File: src/rtl/serial_adder_pkg.sv
// Shared types and helpers for the bit-serial adder.
// The SERIAL_ADDER_SUB_EN macro enables the subtract mode.
package serial_adder_pkg;

   localparam int MIN_WIDTH = 2;

   typedef enum logic {
      IDLE,
      RUN
   } state_t;

   function automatic int cnt_width(int w);
      return $clog2(w + 1);
   endfunction

endpackage

File: src/rtl/serial_adder_if.sv
// Start/busy/done handshake bundle for serial_adder.
// SERIAL_ADDER_SUB_EN adds the sub request bit.
interface serial_adder_if #(
   parameter int WIDTH = 8
);

   logic             start;
   logic [WIDTH-1:0] a;
   logic [WIDTH-1:0] b;
   logic             cin;
`ifdef SERIAL_ADDER_SUB_EN
   logic             sub;
`endif
   logic             busy;
   logic             done;
   logic [WIDTH-1:0] sum;
   logic             cout;
   logic             overflow;

`ifdef SERIAL_ADDER_SUB_EN
   modport master (
      output start, a, b, cin, sub,
      input  busy, done, sum, cout, overflow
   );

   modport slave (
      input  start, a, b, cin, sub,
      output busy, done, sum, cout, overflow
   );
`else
   modport master (
      output start, a, b, cin,
      input  busy, done, sum, cout, overflow
   );

   modport slave (
      input  start, a, b, cin,
      output busy, done, sum, cout, overflow
   );
`endif

endinterface

File: src/rtl/serial_adder_fa_cell.sv
// Single-bit combinational full adder shared by every serial step.
module fa_cell (
   input  logic a,
   input  logic b,
   input  logic ci,
   output logic s,
   output logic co
);

   assign s  = a ^ b ^ ci;
   assign co = (a & b) | (ci & (a ^ b));

endmodule

File: src/rtl/serial_adder.sv
// Bit-serial WIDTH-bit adder, LSB first, one bit per clock.
// Define SERIAL_ADDER_SUB_EN for a - b via the sub request bit.
import serial_adder_pkg::*;

module serial_adder #(
   parameter  int WIDTH = 8,
   localparam int CNT_W = cnt_width(WIDTH)
) (
   input logic           clk,
   input logic           rst_n,
   serial_adder_if.slave bus
);

   state_t           state;
   state_t           state_nx;
   logic [WIDTH-1:0] a_sh;
   logic [WIDTH-1:0] b_sh;
   logic [WIDTH-1:0] s_sh;
   logic [CNT_W-1:0] count;
   logic             carry;
   logic             c_msb;
   logic             fa_s;
   logic             fa_co;
   logic             accept;
   logic             last;
   logic             pre_msb;
   logic [WIDTH-1:0] b_op;
   logic             c_op;

`ifdef SERIAL_ADDER_SUB_EN
   assign b_op = bus.sub ? ~bus.b : bus.b;
   assign c_op = bus.sub ? 1'b1 : bus.cin;
`else
   assign b_op = bus.b;
   assign c_op = bus.cin;
`endif

   assign accept  = (state == IDLE) && bus.start;
   assign last    = (state == RUN) && (count == CNT_W'(WIDTH - 1));
   assign pre_msb = (count == CNT_W'(WIDTH - 2));
   assign bus.busy = (state == RUN);

   fa_cell u_fa (
      .a  (a_sh[0]),
      .b  (b_sh[0]),
      .ci (carry),
      .s  (fa_s),
      .co (fa_co)
   );

   always_comb begin
      state_nx = state;
      unique case (state)
         IDLE: if (bus.start) state_nx = RUN;
         RUN:  if (last) state_nx = IDLE;
         default: state_nx = IDLE;
      endcase
   end

   always_ff @(posedge clk or negedge rst_n) begin
      if (!rst_n) begin
         state        <= IDLE;
         a_sh         <= '0;
         b_sh         <= '0;
         s_sh         <= '0;
         count        <= '0;
         carry        <= 1'b0;
         c_msb        <= 1'b0;
         bus.done     <= 1'b0;
         bus.sum      <= '0;
         bus.cout     <= 1'b0;
         bus.overflow <= 1'b0;
      end else begin
         state    <= state_nx;
         bus.done <= 1'b0;
         if (accept) begin
            a_sh  <= bus.a;
            b_sh  <= b_op;
            carry <= c_op;
            count <= '0;
         end else if (state == RUN) begin
            a_sh  <= a_sh >> 1;
            b_sh  <= b_sh >> 1;
            s_sh  <= {fa_s, s_sh[WIDTH-1:1]};
            carry <= fa_co;
            count <= count + CNT_W'(1);
            // carry produced here feeds the MSB step
            if (pre_msb) c_msb <= fa_co;
            if (last) begin
               bus.sum      <= {fa_s, s_sh[WIDTH-1:1]};
               bus.cout     <= fa_co;
               bus.overflow <= c_msb ^ fa_co;
               bus.done     <= 1'b1;
            end
         end
      end
   end

endmodule

File: src/flat_wrapper.sv
// flat-port wrapper written by rule: the top's interface ports become plain ports
module serial_adder_flat 
#(
   parameter  int WIDTH = 8,
   localparam int CNT_W = cnt_width(WIDTH)
)
  (clk, rst_n, bus_start, bus_a, bus_b, bus_cin, bus_busy, bus_done, bus_sum, bus_cout, bus_overflow);
  serial_adder_if #(.WIDTH(WIDTH)) bus_i ();
  input logic clk;
  input logic rst_n;
  input wire logic [$bits(bus_i.start)-1:0] bus_start;
  input wire logic [$bits(bus_i.a)-1:0] bus_a;
  input wire logic [$bits(bus_i.b)-1:0] bus_b;
  input wire logic [$bits(bus_i.cin)-1:0] bus_cin;
  output wire logic [$bits(bus_i.busy)-1:0] bus_busy;
  output wire logic [$bits(bus_i.done)-1:0] bus_done;
  output wire logic [$bits(bus_i.sum)-1:0] bus_sum;
  output wire logic [$bits(bus_i.cout)-1:0] bus_cout;
  output wire logic [$bits(bus_i.overflow)-1:0] bus_overflow;
  assign bus_i.start = bus_start;
  assign bus_i.a = bus_a;
  assign bus_i.b = bus_b;
  assign bus_i.cin = bus_cin;
  assign bus_busy = bus_i.busy;
  assign bus_done = bus_i.done;
  assign bus_sum = bus_i.sum;
  assign bus_cout = bus_i.cout;
  assign bus_overflow = bus_i.overflow;
  serial_adder #(.WIDTH(WIDTH)) u_core (.clk(clk), .rst_n(rst_n), .bus(bus_i));
endmodule
File: config.mk
export PLATFORM = ihp-sg13g2
export DESIGN_NAME = serial_adder_flat
export DESIGN_NICKNAME = d
export VERILOG_FILES = /design/src/rtl/serial_adder_pkg.sv /design/src/rtl/serial_adder_if.sv /design/src/rtl/serial_adder_fa_cell.sv /design/src/rtl/serial_adder.sv /design/src/flat_wrapper.sv
export SDC_FILE = /design/constraint.sdc
export NUM_CORES = 1
export LEC_CHECK = 0
export BUFFER_PORTS_ARGS = -buffer_cell sg13g2_buf_2
export CELL_PAD_IN_SITES_DETAIL_PLACEMENT = 1
export CELL_PAD_IN_SITES_GLOBAL_PLACEMENT = 1
export CORE_MARGIN = 24
export CORE_UTILIZATION = 30
export DETAILED_ROUTE_END_ITERATION = 8
export PLACE_DENSITY_LB_ADDON = 0.1
export SETUP_SLACK_MARGIN = 0.1
export SLEW_MARGIN = 0
export SYNTH_ARGS = -nofsm -noshare
export SYNTH_HDL_FRONTEND = slang
export SYNTH_SLANG_ARGS = --single-unit
File: constraint.sdc
create_clock -name clk -period 0.96 [get_ports clk]
set_clock_uncertainty 0.1 [all_clocks]
set_input_delay 0.048 -clock clk [delete_from_list [all_inputs] [get_ports clk]]
set_output_delay 0.048 -clock clk [all_outputs]
set_load 0.02 [all_outputs]
# ---- Word level (Yosys, flattened, before mapping)
# Index checks and enable logic that the tools add are counted.
dict set report word_totals {
  ff_bits 42
  input_bits 20
  out_inout_bits 12
}
dict set report op_classes {
  addsub 1
  eq_ne 2
  n_mux 14
  n_bitwise 8
  reduce_logical 6
}
# op count
set op_table {}
lappend op_table {{8-bit 2-to-1 mux} 4}
lappend op_table {{4-bit by 3-bit == test with 1-bit output, second input constant} 2}
lappend op_table {{4-bit 2-to-1 mux} 2}
lappend op_table {{1-bit 2-to-1 mux} 7}
lappend op_table {{3-bit AND reduction} 2}
lappend op_table {{4-bit by 1-bit adder with 4-bit output, second input constant} 1}
lappend op_table {{1-bit XOR} 3}
lappend op_table {{1-bit AND} 2}
lappend op_table {{1-bit logical AND} 2}
lappend op_table {{1-bit inverter} 2}
lappend op_table {{1-bit one-hot mux with 2 select lines} 1}
lappend op_table {{2-bit AND reduction} 1}
lappend op_table {{2-bit nonzero test} 1}
lappend op_table {{1-bit bitwise OR} 1}

# ---- Depth between registers and ports, before layout
# Gate-level depths: netlist (run 1).
dict set report logic_depth {
  word_depth 5
  mapped_depth 6
  ltp_nobuf 4
}

# ---- Cells and area by module
# Synthesis (run 1) repeated with hierarchy kept, for this count alone.
dict set report unflattened {
  hier_cells 161
  hier_area_um2 3273.1
}
# module n_inst cells_per_inst area_per_inst_um2 seq_area_each_um2
set modules_own_cells {}
lappend modules_own_cells {serial_adder 1 156 3220.5 2008.5}
lappend modules_own_cells {fa_cell 1 5 52.6 0.0}

# ---- Worst setup path before layout (run 1)
# OpenSTA, ideal clock, no wires.
dict set report synth_timing {
  path_type {reg-to-reg}
  start {reg u_core.state, in the netlist u_core.bus.busy}
  end {reg u_core.bus.sum[0] (netlist name)}
  setup_time_ps 122
  arrival_time_ps 866
  required_time_ps 738
  setup_slack_ps -128
  stages_incl_launch_ff 6
  path_buffers 2
  cell_sequence {dfrbpq_1 > buf_8 > nand3b_1 > nor2_2 > buf_8 > mux2_1}
}
dict set report synth_between {
  elab_chain_len 4
  elab_cells_between_ends 5
}
# element line_no
set synth_lines {}
lappend synth_lines {{start, declared} serial_adder.sv:14} ;# state_t state;
lappend synth_lines {{start signal, assigned} serial_adder.sv:74} ;# state <= state_nx;
lappend synth_lines {{1-bit inverter} serial_adder.sv:38} ;# assign accept = (state == IDLE) && bus.start;
lappend synth_lines {{1-bit logical AND} serial_adder.sv:38}
lappend synth_lines {{1-bit inverter (no line)} -}
lappend synth_lines {{3-bit AND reduction (no line) *} -}
# Mark *: on every way between the ends. The rest lies on a longest branch, timed or not.
# A chain may end at the register's enable or synchronous reset.

# ---- Worst setup path after layout (run 1)
dict set report layout_timing {
  start {reg u_core.count[3]}
  end {reg u_core.c_msb}
}
dict set report layout_between {
  elab_chain_len 2
}
# element line_no
set layout_lines {}
lappend layout_lines {{start, declared} serial_adder.sv:19} ;# logic [CNT_W-1:0] count;
lappend layout_lines {{start signal, assigned} serial_adder.sv:86} ;# count <= count + CNT_W'(1);
lappend layout_lines {{4-bit by 3-bit == test with 1-bit output} serial_adder.sv:40} ;# assign pre_msb = (count == CNT_W'(WIDTH - 2));
lappend layout_lines {{3-bit AND reduction (no line)} -}
lappend layout_lines {{end signal, assigned} serial_adder.sv:88} ;# if (pre_msb) c_msb <= fa_co;
lappend layout_lines {{end, declared} serial_adder.sv:21} ;# logic c_msb;
# Every way passes these cells.

==> results of run 1 <==
[sequential cells by signal (all words and copies together) (netlist names), 4 cells and up]
signal,count
u_core.bus.sum,8
u_core.s_sh,7
u_core.count,4
u_core.a_sh,8
u_core.b_sh,8
[power by group through the flow]
| stage | sequential (uW) | clock, uW | combinational, uW |
|---|---|---|---|
| 5_1_grt | 3470 | 876 | 1860 |
| 2_1_floorplan | 3530 | 0 | 821 |
| 4_1_cts | 3410 | 800 | 1660 |
| 3_5_place_dp | 3440 | 0 | 1440 |
| 3_3_place_gp | 3420 | 0 | 1390 |
| 6_report | 3410 | 769 | 1690 |
[through the flow]
stage	power, uW	hold slack [ns]	util [%]	TNS (ns)	worst slack (ns)
2_1_floorplan	4350	0.0450	-	-0.464	-0.0869
3_3_place_gp	4820	0.124	37.0	-0.00526	-0.00152
3_5_place_dp	4880	0.134	37.0	-0.222	-0.0416
4_1_cts	5880	0.0407	43.0	0	0.00190
5_1_grt	6210	0.0504	43.5	-0.553	-0.0640
6_report	5870	0.0573	43.5	-0.0777	-0.0167
[routing by layer]
layer   track usage [%]  vias to the layer above
Metal1                -                      777
Metal2             9.58                      613
Metal4                0                        0
Metal5                0                        -
Metal3             6.03                        2
[worst max-delay path, stage by stage (launching register included)]
cell and delay (ns):
dfrbpq_1 0.18, nand3b_1 0.15, buf_1 0.10, buf_1 0.07
nor3_2 0.08, mux2_1 0.17
[final cells by class]
class,count,area (um2)
multi-input cells,108,1150
clock buffers,9,131
clock inverters,7,38.1
fillers,687,5760
inverters,2,10.9
repair buffers,93,1090
flip-flops and latches,41,2010
[synth_stat cells]
library cell  count
nand4_1           1
o21ai_1          18
nand2_1          19
a21oi_1          20
mux2_1           17
inv_1             2
buf_1             8
nand2b_1          2
a21o_1            3
dfrbpq_1         41
nor2_2            1
nand3b_1          1
buf_8             2
nor2_1            5
xnor2_1           3
nor2b_1          16
nand3_1           1
nor3_1            1
[cells by family after synthesis]
kind of cell / synth area share, %
and+or+nand+nor: 12.0
AOI/OAI and AO/OA: 11.8
DFF: 61.8
muxes: 9.49
buffers and inverters: 3.57
xor gates and xnor gates: 1.34
[path summary, 6_finish.rpt]
path | startpoint | end
worst max-delay path | u_core.count[3] | u_core.c_msb
worst min-delay path | bus_start | u_core.carry
worst max register to register | u_core.count[3] | u_core.c_msb
worst min register to register | u_core.b_sh[3] | u_core.b_sh[2]
max in group asynchronous | rst_n | u_core.a_sh[6]
min in group asynchronous | rst_n | u_core.bus.done
[timing repair]
action                                  in CTS  in global routing
pin swaps                                    1                  4
setup buffers                                2                  2
endpoints found under the hold margin       18                  0
gates resized for setup                     22                 10
endpoints found under the setup margin      30                 28
hold buffers                                20                  0
==> out/qor.txt, run 1 <==
Area contributors post-synth: dfrbpq_1 (62%), mux2_1 (9.5%), a21oi_1 (5.6%)
Sequential power share: 58.1%
Most frequent cells in the layout: buf_2 (41), dfrbpq_1 (38), dlygate4sd3_1 (20)
Min Tclk post-route: 0.977 ns
Most common cell after layout, fill and taps aside: buf_2
Htree depth: 3
Hold Path Class: primary input to flop
Cells after DPL: 220
Starting Density: 31.9%
Internal power: 4520 uW
Dpl hpwl: 4550 um
Min setup slack post-route: -0.0167 ns
Vias in the first global route: 1612
Row cnt: 26
Leading area contributor after synthesis: dfrbpq_1
Yosys reg bits: 41
Die extent in x: 152 um
Placed Instance Area: 0.00377 mm2
WL Metal2: 3450 um
Critical Path Fanout Max: 2
FMAX: 1020 MHz
GRT overflow: 0
Metal4 WL post-DR: 2 um
CTS root buf: buf_4
VDD IR-drop max: 10.6 mV
Layout cell share with drive strength beyond 1: 27.7%
Leakage: 0.368 uW
Via density: 5.35
Pins Over Slew Limit: 0
Final hold violations: 0
Cell count of the worst reg-to-reg path: 5
Yosys top cell area share: 61.8%
Clock Path Buffers: 2
Gpl congestion: 0.495
Largest net degree at the start of global routing: 9
Metal3 wire len: 2560 um
Worst-path clk slew: 0.05 ns
Syn Nets: 181
Status: complete, but fails checks
Slew @ Worst Pin: 0.186 ns
Unique masters post-synth: 18
Global-route wire length before repair: 9900 um
Initial DRC Count: 72
Clk Latency, worst-skew pair: 0.23 ns
Top Ports: 32
Synth Cell Area: 0.00325 mm2
PD cells: 1320 mW/mm2
Total number of vias: 1392
# DRC: 0
Antenna cell count: 0
Warnings from Yosys: 1
Core area: 0.0102 mm2
CTS tree: done
R2r setup slk: -0.02 ns
Combinational Power Share: 28.8%
Max cap viols: 0
CP endpoint kind: flop
Design area: 0.00443 mm2
Sequential area share after synthesis: 61.8%
NumNets Final: 275
DRT Pass-1 Iters: 3
Tap cells: 0
Max-fanout violation count: 0
IO Port Bufs: 31
Total wire length: 6020 um
Initial antenna violation count: 0
Post-route ant nets: 0
Final setup viols: 9
Clock Sinks: 41
Die height: 152 um
Switch share: 22.9%
Critical path class: flop to flop
Max-slew headroom: 92.6%
CP arrival: 0.99 ns
Tot GR Track Use: 3.80%
Failing checks: setup timing
Routed wire length per instance: 23.1 um
Cells after Synth: 161
Syn Area/Cell: 20.2 um2
Fin crit share: 102%
Worst endpoint required time: 0.97 ns
RSZ-0062 raised after global routing: yes
Psw: 1340 uW
Area Overhead vs Synth: 36.3%
Final Non-Filler Cells: 260
DR top layer: Metal4
Die area: 0.0231 mm2
Hold path cells: 4
Clock power frac: 13.1%
Critical path startpoint category: flop
CTS buffer count: 9
Power figures use the tool's default switching activity.
==> inputs of run 2 (changes only) <==
--- a/config.mk
+++ b/config.mk
@@ -16,4 +16,5 @@
 export SLEW_MARGIN = 0
 export SYNTH_ARGS = -nofsm -noshare
 export SYNTH_HDL_FRONTEND = slang
+export SYNTH_HIERARCHICAL = 1
 export SYNTH_SLANG_ARGS = --single-unit
==> out/qor.txt, run 2 <==
Warnings from Yosys: 5 (+4)
Top Ports: 32 (unchanged)
Post-route ant nets: 0 (unchanged)
Htree depth: 3 (unchanged)
Area taken by flip-flops and latches: 0.00202 mm2 (+0.18%)
Critical R2R Launch: u_core/count[2]
Unique masters post-synth: 21 (+3)
Synth cell count leaders: dfrbpq_1 (41), nand2_1 (22), a21oi_1 (18)
Largest net degree at the start of global routing: 9 (unchanged)
Ys flop type: dfrbpq_1
Metal4 WL post-DR: 8 um (+300%)
Worst-path clk slew: 0.04 ns (about the same)
Worst reg2reg endpoint: u_core/bus.sum[5]
Multi-input gate area: 0.00115 mm2 (unchanged)
Cell count of the worst reg-to-reg path: 4 (-1)
Sequential area share after synthesis: 61.4% (-0.44 points)
CP Cell Sequence: nand3_1, nor2_2, buf_8, mux2_2
Largest regs: u_core/a_sh: 8 flops, u_core/b_sh: 8 flops, u_core/bus.sum: 8 flops
Critical path startpoint category: flop
CTS tree: done
CTS buffer count: 9 (unchanged)
Row cnt: 26 (unchanged)
Max incr delay on CP: 0.19 ns (about the same)
Vias in the first global route: 1557 (-3.4%)
Util after Layout: 43.4% (-0.11 points)
Filler cells: 681 (-0.87%)
Psw: 1450 uW (+8.3%)
Yosys top cell area share: 61.4% (-0.44 points)
Layout cell share with drive strength beyond 1: 27.2% (-0.53 points)
Most frequent cells in the layout: buf_2 (37), dfrbpq_1 (36), nand2_1 (22)
Total number of vias: 1395 (+0.22%)
Gpl congestion: 0.500 (+0.95%)
Min-Delay Endpoint: u_core/b_sh[2]
Most common cell after layout, fill and taps aside: buf_2
IO Port Bufs: 31 (unchanged)
Die extent in x: 152 um (+0.25%)
Post-synthesis xor/xnor area fraction: 2.22% (+0.88 points)
Tot GR Track Use: 3.94% (+0.13 points)
Internal power: 4780 uW (+5.7%)
RSZ-0062 raised after global routing: yes
Critical path class: flop to flop
Yosys reg bits: 41 (unchanged)
Syn Area/Cell: 20.3 um2 (+0.73%)
Max-fanout violation count: 0 (unchanged)
Max-slew headroom: 90.6% (-2.0 points)
VDD IR-drop max: 7.84 mV (-26%)
Cells after Synth: 161 (unchanged)
Area Overhead vs Synth: 35.6%
Worst hold start: bus_start
Initial DRC Count: 69 (-4.2%)
FMAX: 1050 MHz (+2.9%)
Area contributors post-synth: dfrbpq_1 (61%), mux2_1 (8.3%), a21oi_1 (5.0%)
Min Tclk post-route: 0.949 ns (-0.0274 ns)
Global-route wire length before repair: 10200 um (+3.1%)
Worst Path Buf+Inv: 1 (-1)
TNS Setup: 0 ns (+0.0777 ns)
Fin crit share: 98.9% (-2.9 points)
Combinational Power Share: 31.2% (+2.4 points)
Post-synthesis compound-gate area fraction: 10.0% (-1.7 points)
Starting Density: 32.0% (+0.083 points)
Routed wire length per instance: 25.2 um (+8.7%)
Clock power frac: 12.6% (-0.5 points)
Post-Place Worst Slack: 0.00538 ns (+0.0470 ns)
Post-synthesis mux area share: 10.1% (+0.65 points)
DRT Pass-1 Iters: 4 (+1)
CP arrival: 0.96 ns (-0.03 ns)
Leading area contributor after synthesis: dfrbpq_1
Min setup slack post-route: 0.0107 ns (+0.0274 ns)
Dpl hpwl: 4710 um (+3.6%)
Total wire length: 6390 um (+6.2%)
Slowest CP cell: dfrbpq_2
Core area: 0.0102 mm2 (+0.46%)
Hold Path Class: primary input to flop
Hold path cells: 6 (+2)
Synth Cell Area: 0.00327 mm2 (+0.73%)
Leakage: 0.374 uW (+1.6%)
Status: complete, no violations
PD cells: 1400 mW/mm2 (+6.1%)
Sequential power share: 56.2% (-1.9 points)
Most frequent cell after synthesis: dfrbpq_1
Max cap viols: 0 (unchanged)
GRT overflow: 0 (unchanged)
CP top delay family: simple AND/OR/NAND/NOR gates
Post-synthesis simple-gate area fraction: 12.5% (+0.47 points)
Main combinational cell family by area after synthesis: simple AND/OR/NAND/NOR gates
# DRC: 0 (unchanged)
R2r setup slk: 0.01 ns (+0.03 ns)
Tap cells: 0 (unchanged)
Slew @ Worst Pin: 0.236 ns (+0.0498 ns)
WL Metal2: 3640 um (+5.4%)
Critical Path Fanout Max: 8 (+6)
NumNets Final: 269 (-2.2%)
Clock Path Buffers: 2 (unchanged)
Antenna cell count: 0 (unchanged)
Final hold violations: 0 (unchanged)
Clock Sinks: 41 (unchanged)
Hold slack: 0.108 ns (+0.0510 ns)
Final setup viols: 0 (-9)
CP endpoint kind: flop
Cell depth of the worst setup path: 4 (-1)
DR top layer: Metal4
Syn Nets: 181 (unchanged)
Metal3 wire len: 2740 um (+7.1%)
Initial antenna violation count: 0 (unchanged)
Die height: 152 um (+0.25%)
Die area: 0.0232 mm2 (+0.50%)
Via density: 5.49 (+2.6%)
Clk Latency, worst-skew pair: 0.23 ns (about the same)
Switch share: 23.3% (+0.43 points)
CTS root buf: buf_4
Pins Over Slew Limit: 0 (unchanged)
Worst endpoint required time: 0.98 ns (about the same)
run 2: changes by cell type in the layout (fill, tap and decap cells not counted), moves of 2 or more:
cell	before	now
dfrbpq_2	3	5
mux2_2	0	3
a21o_1	3	0
xor2_1	0	3
dfrbpq_1	38	36
buf_2	41	37
mux2_1	17	15
buf_16	0	2
buf_4	15	10
nand2_1	19	22
run 2: through the flow:
step	std cells	instance area [um2]	total power, uW
floorplan	161	3280	4540
finish	254	4440	6230
CTS	252	4340	6150
global placement	214	3780	5120
global route	254	4440	6580
detailed placement	215	3790	5180
run 2: power by group through the flow:
stage          registers (uW)  clock network, uW  logic [uW]
2_1_floorplan            3580                  0         967
3_3_place_gp             3520                  0        1600
3_5_place_dp             3530                  0        1650
4_1_cts                  3500                820        1830
5_1_grt                  3550                898        2130
6_report                 3500                784        1950
run 2: timing repair:
action,CTS,global route
endpoints found under the setup margin,22,33
hold endpoints to repair,20,3
gates resized for setup,11,8
setup buffers,2,1
pin swaps,2,2
hold buffers,19,1
cloned,0,0
run 2: worst max path at each step:
stage                    start                  end  slack, ns
5_1_grt        u_core/count[1]    u_core/bus.sum[5]      -0.04
2_1_floorplan  u_core/bus.busy    u_core/bus.sum[0]       0.02
6_report       u_core/count[2]    u_core/bus.sum[5]       0.01
3_3_place_gp   u_core/count[2]      u_core/bus.cout       0.02
3_5_place_dp   u_core/count[2]  u_core/bus.overflow      0.005
4_1_cts        u_core/count[1]    u_core/bus.sum[5]       0.03
run 2: area by class of cell:
type / count / area share [%]
multi-input cells: 108 / 25.9
flip-flops and latches: 41 / 45.4
repair buffers: 87 / 24.6
clock inverters: 7 / 0.858
clock buffers: 9 / 2.94
inverters: 2 / 0.245
run 2: layer usage:
layer | vias up | track usage [%]
Metal1 | 754 | -
Metal3 | 4 | 6.13
Metal5 | - | 0
Metal4 | 0 | 0
Metal2 | 637 | 10.1
run 2: cell families (layout without fill, tap and decap cells):
kind of cell	count (synthesis)	after routing
simple gates	49	49
flops	41	41
compound gates	36	36
mux	18	18
buf+inv	12	105
xor+xnor	5	5
run 2: worst min-delay path, cell delays in order:
cell and delay, ns:
buf_2 0.08, buf_8 0.08, buf_1 0.06, nor2b_1 0.03
a21oi_1 0.05, o21ai_1 0.05
